`src/rtl/pbs_pkg.sv`:
```
// ---------------------------------------------------------------------------
// pbs_pkg
//   Shared definitions for the battle-system datapath.
//   - DEF_HP_W / DEF_MAX_HP : default HP width and full-health value
//   - state_t               : HP-drain FSM state encoding (S_IDLE/S_DRAIN/S_DONE)
//   - target_t              : which combatant a damage request hits
// ---------------------------------------------------------------------------
package pbs_pkg;

    localparam int DEF_HP_W   = 8;
    localparam int DEF_MAX_HP = 100;

    typedef enum logic [1:0] {
        S_IDLE  = 2'd0,
        S_DRAIN = 2'd1,
        S_DONE  = 2'd2
    } state_t;

    typedef enum logic {
        TGT_PLAYER = 1'b0,
        TGT_AI     = 1'b1
    } target_t;

endpackage

```
`src/rtl/pbs_tick_div.sv`:
```
// ---------------------------------------------------------------------------
// pbs_tick_div
//   Rate divider that paces the HP drain animation. While en is high the
//   counter walks 0..TICK_DIV-1; tick is high during the cycle in which the
//   counter sits at TICK_DIV-1, and the counter wraps to 0 on that edge.
//   Ports:
//     clk     in  clock, posedge
//     resetn  in  synchronous active-low reset (counter -> 0)
//     clear   in  synchronous clear (counter -> 0), overrides en
//     en      in  count enable
//     tick    out 1 when en and counter == TICK_DIV-1
// ---------------------------------------------------------------------------
module pbs_tick_div #(
    parameter int TICK_DIV = 1_000_000
) (
    input  logic clk,
    input  logic resetn,
    input  logic clear,
    input  logic en,
    output logic tick
);

    // A TICK_DIV of 1 still needs a 1-bit counter; it simply never leaves 0.
    localparam int               CNT_W    = (TICK_DIV > 1) ? $clog2(TICK_DIV) : 1;
    localparam logic [CNT_W-1:0] CNT_LAST = CNT_W'(TICK_DIV - 1);
    localparam logic [CNT_W-1:0] CNT_ONE  = CNT_W'(1);

    logic [CNT_W-1:0] count;

    assign tick = en && (count == CNT_LAST);

    // Free-running divider counter, held at zero whenever the drain is not active.
    always_ff @(posedge clk) begin
        if (!resetn || clear) begin
            count <= '0;
        end else if (en) begin
            if (tick) begin
                count <= '0;
            end else begin
                count <= count + CNT_ONE;
            end
        end
    end

endmodule

```
`src/rtl/pbs_hp_drain.sv`:
```
// ---------------------------------------------------------------------------
// pbs_hp_drain
//   Holds player and AI hit points. Each accepted apply_ad/apply_pd request
//   drains the target's HP by one unit per divider tick until the requested
//   damage is spent or the target reaches 0, then pulses done for one cycle.
//   Ports:
//     clk         in   clock, posedge
//     resetn      in   synchronous active-low reset
//     start_game  in   reload both HP to MAX_HP, abort any drain (top priority)
//     apply_ad    in   damage the AI (wins if apply_pd is also high)
//     apply_pd    in   damage the player
//     damage      in   damage amount, sampled with the accepted request
//     busy        out  drain in progress; requests ignored
//     done        out  one-cycle pulse when the request is fully applied
//     hp_is_zero  out  player_hp == 0 || ai_hp == 0
//     player_hp   out  current player HP
//     ai_hp       out  current AI HP
// ---------------------------------------------------------------------------
module pbs_hp_drain
    import pbs_pkg::*;
#(
    parameter int HP_W     = DEF_HP_W,
    parameter int MAX_HP   = DEF_MAX_HP,
    parameter int TICK_DIV = 1_000_000
) (
    input  logic            clk,
    input  logic            resetn,
    input  logic            start_game,
    input  logic            apply_ad,
    input  logic            apply_pd,
    input  logic [HP_W-1:0] damage,
    output logic            busy,
    output logic            done,
    output logic            hp_is_zero,
    output logic [HP_W-1:0] player_hp,
    output logic [HP_W-1:0] ai_hp
);

    localparam logic [HP_W-1:0] HP_FULL = HP_W'(MAX_HP);
    localparam logic [HP_W-1:0] HP_ZERO = '0;
    localparam logic [HP_W-1:0] HP_ONE  = HP_W'(1);

    state_t          state;
    target_t         target;
    logic [HP_W-1:0] remaining;

    logic            tick;
    logic            div_clear;
    logic            div_en;

    target_t         req_target;
    logic [HP_W-1:0] req_hp;
    logic [HP_W-1:0] tgt_hp;
    logic [HP_W-1:0] other_hp;
    logic [HP_W-1:0] tgt_hp_dec;
    logic [HP_W-1:0] remaining_dec;

    // The divider only runs while draining; start_game must also zero it on
    // the abort edge rather than letting it advance one more step.
    assign div_en    = (state == S_DRAIN);
    assign div_clear = (state != S_DRAIN) || start_game;

    pbs_tick_div #(
        .TICK_DIV (TICK_DIV)
    ) u_tick_div (
        .clk    (clk),
        .resetn (resetn),
        .clear  (div_clear),
        .en     (div_en),
        .tick   (tick)
    );

    // Request decode plus saturating "next" values for the latched target.
    // hp_is_zero is loaded from these so it moves on the same edge as the HP.
    always_comb begin
        req_target    = apply_ad ? TGT_AI : TGT_PLAYER;
        req_hp        = (req_target == TGT_AI) ? ai_hp : player_hp;
        tgt_hp        = (target == TGT_AI) ? ai_hp : player_hp;
        other_hp      = (target == TGT_AI) ? player_hp : ai_hp;
        tgt_hp_dec    = (tgt_hp == HP_ZERO) ? HP_ZERO : (tgt_hp - HP_ONE);
        remaining_dec = (remaining == HP_ZERO) ? HP_ZERO : (remaining - HP_ONE);
    end

    // Drain FSM with registered busy/done/hp_is_zero. start_game outranks
    // every state and never produces a done pulse.
    always_ff @(posedge clk) begin
        if (!resetn) begin
            state      <= S_IDLE;
            target     <= TGT_PLAYER;
            remaining  <= HP_ZERO;
            player_hp  <= HP_FULL;
            ai_hp      <= HP_FULL;
            busy       <= 1'b0;
            done       <= 1'b0;
            hp_is_zero <= 1'b0;
        end else if (start_game) begin
            state      <= S_IDLE;
            remaining  <= HP_ZERO;
            player_hp  <= HP_FULL;
            ai_hp      <= HP_FULL;
            busy       <= 1'b0;
            done       <= 1'b0;
            hp_is_zero <= 1'b0;
        end else begin
            case (state)
                S_IDLE: begin
                    done <= 1'b0;
                    if (apply_ad || apply_pd) begin
                        target    <= req_target;
                        remaining <= damage;
                        // Nothing to drain: report completion immediately.
                        if ((damage == HP_ZERO) || (req_hp == HP_ZERO)) begin
                            state <= S_DONE;
                            busy  <= 1'b0;
                            done  <= 1'b1;
                        end else begin
                            state <= S_DRAIN;
                            busy  <= 1'b1;
                        end
                    end
                end

                S_DRAIN: begin
                    if (tick) begin
                        if (target == TGT_AI) begin
                            ai_hp <= tgt_hp_dec;
                        end else begin
                            player_hp <= tgt_hp_dec;
                        end
                        remaining  <= remaining_dec;
                        hp_is_zero <= (tgt_hp_dec == HP_ZERO) || (other_hp == HP_ZERO);
                        if ((remaining_dec == HP_ZERO) || (tgt_hp_dec == HP_ZERO)) begin
                            state <= S_DONE;
                            busy  <= 1'b0;
                            done  <= 1'b1;
                        end
                    end
                end

                S_DONE: begin
                    state <= S_IDLE;
                    done  <= 1'b0;
                end

                default: begin
                    state <= S_IDLE;
                    busy  <= 1'b0;
                    done  <= 1'b0;
                end
            endcase
        end
    end

endmodule

```
`config.mk`:
```
export PLATFORM = asap7
export DESIGN_NAME = pbs_hp_drain
export DESIGN_NICKNAME = d
export VERILOG_FILES = /design/src/rtl/pbs_pkg.sv /design/src/rtl/pbs_tick_div.sv /design/src/rtl/pbs_hp_drain.sv
export SDC_FILE = /design/constraint.sdc
export NUM_CORES = 1
export LEC_CHECK = 0
export BUFFER_PORTS_ARGS = -buffer_cell BUFx2_ASAP7_75t_R
export CAP_MARGIN = 40
export CORE_ASPECT_RATIO = 1.75
export CORE_UTILIZATION = 55
export CORNER = WC
export DETAILED_ROUTE_END_ITERATION = 6
export GPL_TIMING_DRIVEN = 0
export HOLD_SLACK_MARGIN = 2.0
export PLACE_DENSITY = 0.78
export SLEW_MARGIN = 20
export SYNTH_ARGS = -nofsm -noshare
export SYNTH_HDL_FRONTEND = slang
export SYNTH_SLANG_ARGS = --single-unit
```
`constraint.sdc`:
```
# times in ps, capacitances in fF
create_clock -name clk -period 1295 [get_ports clk]
set_clock_uncertainty 5 [all_clocks]
set_input_delay 259 -clock clk [delete_from_list [all_inputs] [get_ports clk]]
set_output_delay 259 -clock clk [all_outputs]
set_load 0.5 [all_outputs]
```
==> results_dict.tcl, run 1 <==
set metrics [dict create \
    grt_pass1_vias 2998 \
    wl_m3_um 477 \
    postLayoutCellArea_um2 48.01 \
    viasPerCell 6.636 \
    grt_max_degree 18 \
    mostFrequentLayoutCell "BUFx2" \
    status "finished clean" \
    setup_viol 0 \
    yosys-top-cells-area "DFFHQNx1 (35%), AND3x1 (7.3%), AO21x1 (7.3%)" \
    placed_cell_area_um2 46.64 \
    slowest_delay_ps 113 \
    clock-sinks 50 \
    rsz0062_at_grt "no" \
    drt_drc_violations_left 0 \
    ir_worst_vdd_uv 697.2 \
    cp_cell_sequence "OR5x2 > OR5x2 > OR4x2 > OR3x1 > OR3x1 > XNOR2x1 > AND2x4" \
    crit_required_ps 1359 \
    routed_wl_um 827 \
    finish.utilization_pct 64.80 \
    area_growth_pct 14.50 \
    drtIter0Drc 46 \
    gp_congestion 0.5633 \
    avgSynthCellArea_um2 0.1208 \
    grt_pass1_wl_um 1334 \
    fillers 430 \
    hold_violations 0 \
    cts_tree "built" \
    clk_latency_ps 88 \
    synth_nets 360 \
    io_pins 32 \
    path_clk_slew_ps 49 \
    initial_core_util_pct 56.59 \
    track_usage_pct 8.924 \
    synth.cell_area_um2 41.93 \
    drv_cap 0 \
    vias 3119 \
    core-area_um2 74.10 \
    yosysWarnings 1 \
    rows 42 \
    period_share_pct 46.85 \
    critPathArrivalTime_ps 671 \
    maxSlewViolCount 0 \
    holdWs_ps 79.74 \
    worstPathMaxFanout 6 \
    drive_gt1_share_pct 36.01 \
    die_y_um 13.55 \
    p_leak_nw 633.7 \
    route.m4.wl_um 47 \
    syn_inst 347 \
    fp.dieW_um 8.600 \
    critPathLaunchType "flop" \
    ys_seq_elements 50 \
    ctsResizeCount 0 \
    period_needed_ps 606.7 \
    cts_buffer_depth 2 \
    hold_class "flop to flop" \
    power.density_nw_per_um2 1526 \
    numCtsBuffers 5 \
    die_area_um2 116.5 \
    io_buffer_count 31 \
    clockRootBuffer "BUFx4" \
    crit_path_end_kind "flop" \
    yosysSeqAreaShare_pct 34.77 \
    synth_area_leader_cell "DFFHQNx1" \
    worstSetupPathType "flop to flop" \
    timing.fmax_ghz 1.648 \
    wl_m2_um 271 \
    n_antenna_cell 0 \
    h-tree-depth 2 \
    synth_top_area_share_pct 34.77 \
    grt_overflow 0 \
    slowest_stage "DFFHQNx1" \
    maxSlewHeadroom_pct 52.18 \
    detail-route-antenna-nets 0 \
    fin_nets 398 \
    firstDrtPassIters 3 \
    avgRoutedWirePerCell_um 1.760 \
    final_cell_mix "BUFx2 (58), DFFHQNx1 (50), AND3x1 (35), AO21x1 (35), INVx1 (32)" \
    tns_ps 0 \
    tightest_slew_ps 153.0 \
    postCtsSetupBuffers 0 \
    synth_cell_type_count 30 \
    ctsHoldBuffers 0 \
    dp_hpwl_um 645.5 \
]
[worst max-delay path, delay by kind of cell (launching register included)]
family | cells | cell delay [ps]
XOR/XNOR | 1 | 23
AND/OR/NAND/NOR | 6 | 446
flip-flops | 1 | 113
[synth_stat cells]
library cell	instances
AO221x1	3
XNOR2x2	1
AO32x1	3
OR4x2	2
OA22x2	1
OAI21x1	5
OR4x1	2
DFFHQNx1	50
BUFx2	27
NAND2x1	31
OA211x2	18
OR2x4	5
AND2x2	18
AND3x1	35
AOI221x1	1
OA21x2	12
XNOR2x1	1
INVx1	32
AND2x4	1
OR2x2	6
NOR3x1	1
NOR2x1	12
AND4x1	14
XOR2x2	7
OR3x1	9
AOI21x1	6
AND5x1	4
AO21x1	35
OR5x2	2
AOI211x1	3
[metal layers]
layer	vias to the layer above	global-route usage, %	part of all wire, %
M6	0	0	0
M4	32	1.914	5.7
M7	-	0	0
M1	1278	-	-
M3	130	21.94	58
M2	1679	15.43	33
M5	0	3.456	3.7
[sequential cells by signal (all words and copies together) (netlist names)]
register	flops
hp_is_zero	1
u_tick_div.count	20
target	1
busy	1
done	1
ai_hp	8
remaining	8
player_hp	8
state	2
[through the flow]
stage	cells	total power, mW	worst slack (ps)
after floorplan	347	0.04760	718.3
after global placement	462	0.04941	687.5
after detailed placement	462	0.04945	688.5
after CTS	470	0.07359	689.5
after global routing	470	0.07506	678.0
final	470	0.07328	688.3
[path summary, 6_finish.rpt]
| kind | start | to | slack, ps | cells past startpoint |
|---|---|---|---|---|
| max | u_tick_div.count[0]$_SDFFE_PP0P_ | u_tick_div.count[19]$_SDFFE_PP0P_ | 688 | 7 |
| min | ai_hp[7]$_SDFFE_PP0P_ | ai_hp[7]$_SDFFE_PP0P_ | 80 | 1 |
| max reg2reg | u_tick_div.count[0]$_SDFFE_PP0P_ | u_tick_div.count[19]$_SDFFE_PP0P_ | 688 | 7 |
| min reg2reg | ai_hp[7]$_SDFFE_PP0P_ | ai_hp[7]$_SDFFE_PP0P_ | 80 | 1 |
[where the power goes]
part	switching, mW	internal, mW	total [mW]
combinational	0.00517	0.00505	0.0107
clock	0.0128	0.0124	0.0253
sequential	0.000753	0.0364	0.0373
total	0.0188	0.0539	0.0733
[logic make-up (layout without fill, tap and decap cells)]
| kind of cell | Yosys count | after routing | share of synthesized area (%) |
|---|---|---|---|
| AND/OR/NAND/NOR | 142 | 142 | 31.47 |
| XOR/XNOR | 9 | 9 | 3.477 |
| buffers and inverters | 59 | 98 | 8.032 |
| flip-flops | 50 | 50 | 34.77 |
| AO/OA/AOI/OAI | 87 | 87 | 22.25 |
[cell type report]
| class | count | area (µm²) | area share (%) |
|---|---|---|---|
| inverters | 32 | 1.400 | 2.915 |
| multi-input cells | 238 | 23.98 | 49.95 |
| flip-flops and latches | 50 | 14.58 | 30.37 |
| clock inverters | 2 | 0.4228 | 0.8807 |
| well taps | 84 | 2.449 | 5.102 |
| plain buffers | 27 | 1.968 | 4.100 |
| repair buffers | 31 | 2.260 | 4.707 |
| clock buffers | 6 | 0.9477 | 1.974 |
Note: power is estimated with default switching activity, not from simulation.
==> run 2, diff against run 1 <==
- CORE_UTILIZATION: 55 -> 54
- PLACE_DENSITY: 0.78 -> 0.79
- clock period: 1295 -> 490 ps (I/O delays scaled with it)
==> run 2 against run 1 <==
- critical path depth did not move
- cell area rose by 5.2%
- maximum frequency rose by 15%
- the run now ends with setup timing unresolved
- highest routed layer unchanged
- critical path type unchanged
- die area rose by 1.5%
- sequential power rose to 2.6 times the previous value
- global-route usage rose by 0.10 points
- hold slack got worse by 51 ps
- via count rose by 6.2%
==> results_dict.tcl, run 2 (synthesized netlist as in run 1, its figures left out) <==
set metrics [dict create \
    vias 3312 \
    grt_overflow 0 \
    rsz0062_at_grt "yes" \
    grt_pass1_vias 3190 \
    numCtsBuffers 5 \
    pre_cts_slack_ps -104.3 \
    fp.dieW_um 8.661 \
    avgRoutedWirePerCell_um 1.700 \
    io_pins 32 \
    hold_class "input port to flop" \
    rows 42 \
    dp_hpwl_um 628.5 \
    track_usage_pct 9.029 \
    mostFrequentLayoutCell "BUFx2" \
    tightest_slew_ps 144.0 \
    gp_congestion 0.5491 \
    tns_ps -101.9 \
    p_leak_nw 706.2 \
    maxSlewViolCount 0 \
    rr_startpoint "u_tick_div.count[0]$_SDFFE_PP0P_" \
    period_share_pct 107.4 \
    timing.fmax_ghz 1.900 \
    n_antenna_cell 0 \
    hold_violations 0 \
    area_growth_pct 20.48 \
    setup_viol 4 \
    ctsHoldBuffers 0 \
    core-area_um2 74.71 \
    power.total_mw 0.1819 \
    critPathTopFamily "simple AND/OR/NAND/NOR gates" \
    cts_buffer_depth 2 \
    clock-sinks 50 \
    detail-route-antenna-nets 0 \
    cts_tree "built" \
    reg2reg_depth 7 \
    drt_drc_violations_left 0 \
    status "finished with violations" \
    power.density_nw_per_um2 3600 \
    maxSlewHeadroom_pct 55.00 \
    finish.utilization_pct 67.62 \
    crit_path_end_kind "flop" \
    worstPathMaxFanout 4 \
    drive_gt1_share_pct 43.33 \
    rr_endpoint "u_tick_div.count[19]$_SDFFE_PP0P_" \
    placed_cell_area_um2 46.70 \
    period_needed_ps 526.3 \
    clockRootBuffer "BUFx4" \
    largest_reg_flops 20 \
    postLayoutCellArea_um2 50.52 \
    fin_nets 432 \
    viasPerCell 6.571 \
    die_area_um2 118.3 \
    grt_max_degree 16 \
    routed_wl_um 857 \
    failed_checks "setup timing" \
    ir_worst_vdd_uv 1429 \
    drtIter0Drc 64 \
    top_register "u_tick_div.count" \
    path_buf_inv 0 \
    path_clk_slew_ps 46 \
    crit_required_ps 554 \
    hold_start "resetn" \
    final_cell_mix "BUFx2 (83), DFFHQNx1 (50), INVx1 (32), AO21x1 (32), AND3x1 (32)" \
    slowest_stage "OR5x2" \
    io_buffer_count 31 \
    setup_ws_ps -36.27 \
    critPathLaunchType "flop" \
    h-tree-depth 2 \
    drv_cap 0 \
    grt_pass1_wl_um 1374 \
    slowest_delay_ps 93 \
    initial_core_util_pct 56.13 \
    cp_cell_sequence "OR5x2 > OR5x2 > OR4x2 > OR3x1 > OR3x1 > XNOR2x1 > AND2x4" \
    hold_depth 2 \
    clk_latency_ps 87 \
    firstDrtPassIters 3 \
    r2r_setup_slack_ps -36 \
    critPathArrivalTime_ps 590 \
    die_y_um 13.66 \
    hold_end "target$_SDFFE_PN0P_" \
    worstSetupPathType "flop to flop" \
]
-- run 2: cell types whose count changed in the layout (fill, tap and decap cells not counted), sizes merged --
cell,previous run,this run
BUF,64,99
CKINVDC,1,0
-- run 2: worst max-delay path by stage --
| stage | startpoint | to | slack (ps) | depth (start not counted) |
|---|---|---|---|---|
| 3_5_place_dp | u_tick_div.count[0]$_SDFFE_PP0P_ | u_tick_div.count[19]$_SDFFE_PP0P_ | -104 | 7 |
| 2_1_floorplan | u_tick_div.count[0]$_SDFFE_PP0P_ | u_tick_div.count[19]$_SDFFE_PP0P_ | -82 | 7 |
| 4_1_cts | u_tick_div.count[1]$_SDFFE_PP0P_ | u_tick_div.count[19]$_SDFFE_PP0P_ | -49 | 7 |
| 5_1_grt | u_tick_div.count[0]$_SDFFE_PP0P_ | u_tick_div.count[19]$_SDFFE_PP0P_ | -44 | 7 |
| 3_3_place_gp | u_tick_div.count[0]$_SDFFE_PP0P_ | u_tick_div.count[19]$_SDFFE_PP0P_ | -100 | 7 |
| 6_report | u_tick_div.count[0]$_SDFFE_PP0P_ | u_tick_div.count[19]$_SDFFE_PP0P_ | -36 | 7 |
-- run 2: layout make-up --
| class | instances | area, µm² |
|---|---|---|
| flip-flops and latches | 50 | 14.58 |
| fillers | 424 | 24.19 |
| repair buffers | 67 | 5.001 |
| clock buffers | 7 | 0.7436 |
| inverters | 32 | 1.400 |
| multi-input cells | 238 | 24.12 |
| clock inverters | 1 | 0.1021 |
| plain buffers | 25 | 2.129 |
| well taps | 84 | 2.449 |
-- run 2: routing by layer --
layer  vias up  wire length (µm)  global-route usage (%)
M5           0                31                   3.209
M1        1346                 -                       -
M3         158               494                   22.64
M6           0                 0                       0
M4          28                54                   1.886
M7           -                 0                       0
M2        1780               277                   15.34
-- run 2: repair_timing --
| action | in CTS | in global routing |
|---|---|---|
| resized for setup | 6 | 10 |
| setup buffers | 17 | 19 |
| pin swaps | 8 | 12 |
| cloned | 0 | 0 |
| setup endpoints to repair | 28 | 21 |
-- run 2: through the flow --
step / instances / hold slack [ps]
after floorplan: 347 / 76.49
after global placement: 462 / 78.95
after detailed placement: 462 / 80.71
after CTS: 485 / 28.30
after global routing: 504 / 27.03
final: 504 / 29.23
-- run 2: power by group --
| group | internal (mW) | switching (mW) |
|---|---|---|
| registers | 0.0962 | 0.00132 |
| logic | 0.0152 | 0.0147 |
| clock network | 0.0214 | 0.0323 |
==> run 3, diff against run 2 <==
- CORE_UTILIZATION: 54 -> 35
- PLACE_DENSITY: 0.79 -> 0.57
==> run 3 against run 2 <==
- the run still ends with setup timing unresolved
- flip-flop and latch count is the same
- sequential power is essentially flat
- non-clock buffer count is the same
==> results_dict.tcl, run 3 (synthesized netlist as in run 1, its figures left out) <==
set metrics [dict create \
    power.total_mw 0.1854 \
    p_seq_share_pct 52.7 \
    grt_max_degree 17 \
    route.m4.wl_um 42 \
    detail-route-antenna-nets 0 \
    wl_m2_um 338 \
    core-area_um2 117.5 \
    finish.utilization_pct 43.68 \
    rows 53 \
    io_pins 32 \
    tightest_slew_ps 150.5 \
    period_share_pct 109.7 \
    largest_reg_flops 20 \
    worstPathMaxFanout 4 \
    wl_m3_um 559 \
    timing.fmax_ghz 1.860 \
    crit_required_ps 553 \
    path_buf_inv 0 \
    vias 3316 \
    critPathTopFamily "simple AND/OR/NAND/NOR gates" \
    clock-sinks 50 \
    power.density_nw_per_um2 3614 \
    r2r_setup_slack_ps -48 \
    p_leak_nw 710.5 \
    status "finished with violations" \
    clockRootBuffer "BUFx4" \
    critPathArrivalTime_ps 601 \
    viasPerCell 6.304 \
    grt_pass1_wl_um 1488 \
    fp.dieW_um 10.27 \
    drv_cap 0 \
    cp_cell_sequence "OR5x2 > OR5x2 > OR4x2 > OR3x1 > OR3x1 > XNOR2x1 > AND2x4" \
    clkPwrFrac_pct 30.8 \
    h-tree-depth 2 \
    reg2reg_depth 7 \
    gp_congestion 0.5842 \
    track_usage_pct 6.892 \
    clk_latency_ps 87 \
    p_comb_share_pct 16.5 \
    maxSlewViolCount 0 \
    failed_checks "setup timing" \
    mostFrequentLayoutCell "BUFx2" \
    hold_violations 0 \
    setup_viol 5 \
    hold_class "input port to flop" \
    hold_start "resetn" \
    area_growth_pct 22.36 \
    drtIter0Drc 62 \
    initial_core_util_pct 35.70 \
    top_register "u_tick_div.count" \
    period_needed_ps 537.6 \
    cts_tree "built" \
    critPathLaunchType "flop" \
    grt_overflow 0 \
    numCtsBuffers 5 \
    p_int_mw 0.1344 \
    ctsHoldBuffers 0 \
    grt_pass1_vias 3186 \
    drt_drc_violations_left 0 \
    rr_startpoint "u_tick_div.count[3]$_SDFFE_PP0P_" \
    maxSlewHeadroom_pct 52.96 \
    fillers 661 \
    dp_hpwl_um 720.4 \
    holdWs_ps 29.15 \
    slowest_stage "OR5x2" \
    drive_gt1_share_pct 43.57 \
    slowest_delay_ps 92 \
    worstSetupPathType "flop to flop" \
    fin_nets 432 \
    top_layer "M5" \
    rr_endpoint "u_tick_div.count[19]$_SDFFE_PP0P_" \
    final_cell_mix "BUFx2 (81), DFFHQNx1 (50), INVx1 (32), AND3x1 (32), AO21x1 (32)" \
    routed_wl_um 961 \
    hold_depth 2 \
    die_area_um2 169.3 \
    path_clk_slew_ps 48 \
    n_antenna_cell 0 \
    avgRoutedWirePerCell_um 1.827 \
    io_buffer_count 31 \
    die_y_um 16.48 \
    ir_worst_vdd_uv 1169 \
    firstDrtPassIters 3 \
    power.switching_mw 0.05029 \
    sw_frac_of_total_pct 27.12 \
    crit_path_end_kind "flop" \
    instances_no_fill 526 \
    rsz0062_at_grt "yes" \
    hold_end "target$_SDFFE_PN0P_" \
    placed_cells 484 \
    setup_ws_ps -47.64 \
    cts_buffer_depth 2 \
]
## run 3: cell count changes in the layout (fill, tap and decap cells not counted), sizes merged
cell and delta:
BUF -1, INV +1
## run 3: through the flow
step / setup WS (ps) / setup TNS, ps / instance area, µm²
floorplan: -81.68 / -226.4 / 41.99
global placement: -104.3 / -750.7 / 47.34
detailed placement: -105.6 / -754.9 / 47.34
CTS: -51.30 / -156.1 / 50.29
global route: -57.69 / -243.9 / 51.31
finish: -47.64 / -186.4 / 51.31
## run 3: worst max path at each step
stage                                                start                           endpoint  slack, ps  cells after the start
after global routing      u_tick_div.count[3]$_SDFFE_PP0P_  u_tick_div.count[19]$_SDFFE_PP0P_        -58                      7
after CTS                 u_tick_div.count[3]$_SDFFE_PP0P_  u_tick_div.count[19]$_SDFFE_PP0P_        -51                      7
final                     u_tick_div.count[3]$_SDFFE_PP0P_  u_tick_div.count[19]$_SDFFE_PP0P_        -48                      7
after detailed placement  u_tick_div.count[0]$_SDFFE_PP0P_  u_tick_div.count[19]$_SDFFE_PP0P_       -106                      7
after global placement    u_tick_div.count[0]$_SDFFE_PP0P_  u_tick_div.count[19]$_SDFFE_PP0P_       -104                      7
after floorplan           u_tick_div.count[0]$_SDFFE_PP0P_  u_tick_div.count[19]$_SDFFE_PP0P_        -82                      7
## run 3: layout make-up
cell class | instances | area [µm²] | area share, %
Inverter | 32 | 1.400 | 2.728
Multi-Input combinational cell | 238 | 24.17 | 47.12
Timing Repair Buffer | 67 | 5.147 | 10.03
Clock inverter | 2 | 0.1895 | 0.3694
Sequential cell | 50 | 14.58 | 28.42
Buffer | 25 | 2.012 | 3.922
Tap cell | 106 | 3.091 | 6.024
Clock buffer | 6 | 0.7144 | 1.392
## run 3: timing repair
| item | CTS | global route |
|---|---|---|
| setup endpoints to repair | 31 | 18 |
| pin swaps | 9 | 9 |
| setup buffers | 26 | 10 |
| resized for setup | 11 | 6 |
## run 3: routing by layer
metal,GRT usage (%),vias to the layer above
M1,-,1345
M2,12.22,1810
M3,17.45,141
M4,1.476,20
M5,1.624,0
M6,0,0
M7,0,-
## run 3: power groups by stage
| stage | logic (mW) | registers (mW) | clock network, mW |
|---|---|---|---|
| 2_1_floorplan | 0.0227 | 0.102 | 0 |
| 3_3_place_gp | 0.0276 | 0.103 | 0 |
| 3_5_place_dp | 0.0277 | 0.103 | 0 |
| 4_1_cts | 0.0296 | 0.0976 | 0.0576 |
| 5_1_grt | 0.0319 | 0.0978 | 0.0596 |
| 6_report | 0.0307 | 0.0976 | 0.0571 |
## run 3: worst register-to-register path, stage by stage (launching register included)
cell and delay [ps]:
DFFHQNx1 89, OR5x2 92, OR5x2 89, OR4x2 75, OR3x1 57, OR3x1 57, XNOR2x1 24, AND2x4 31
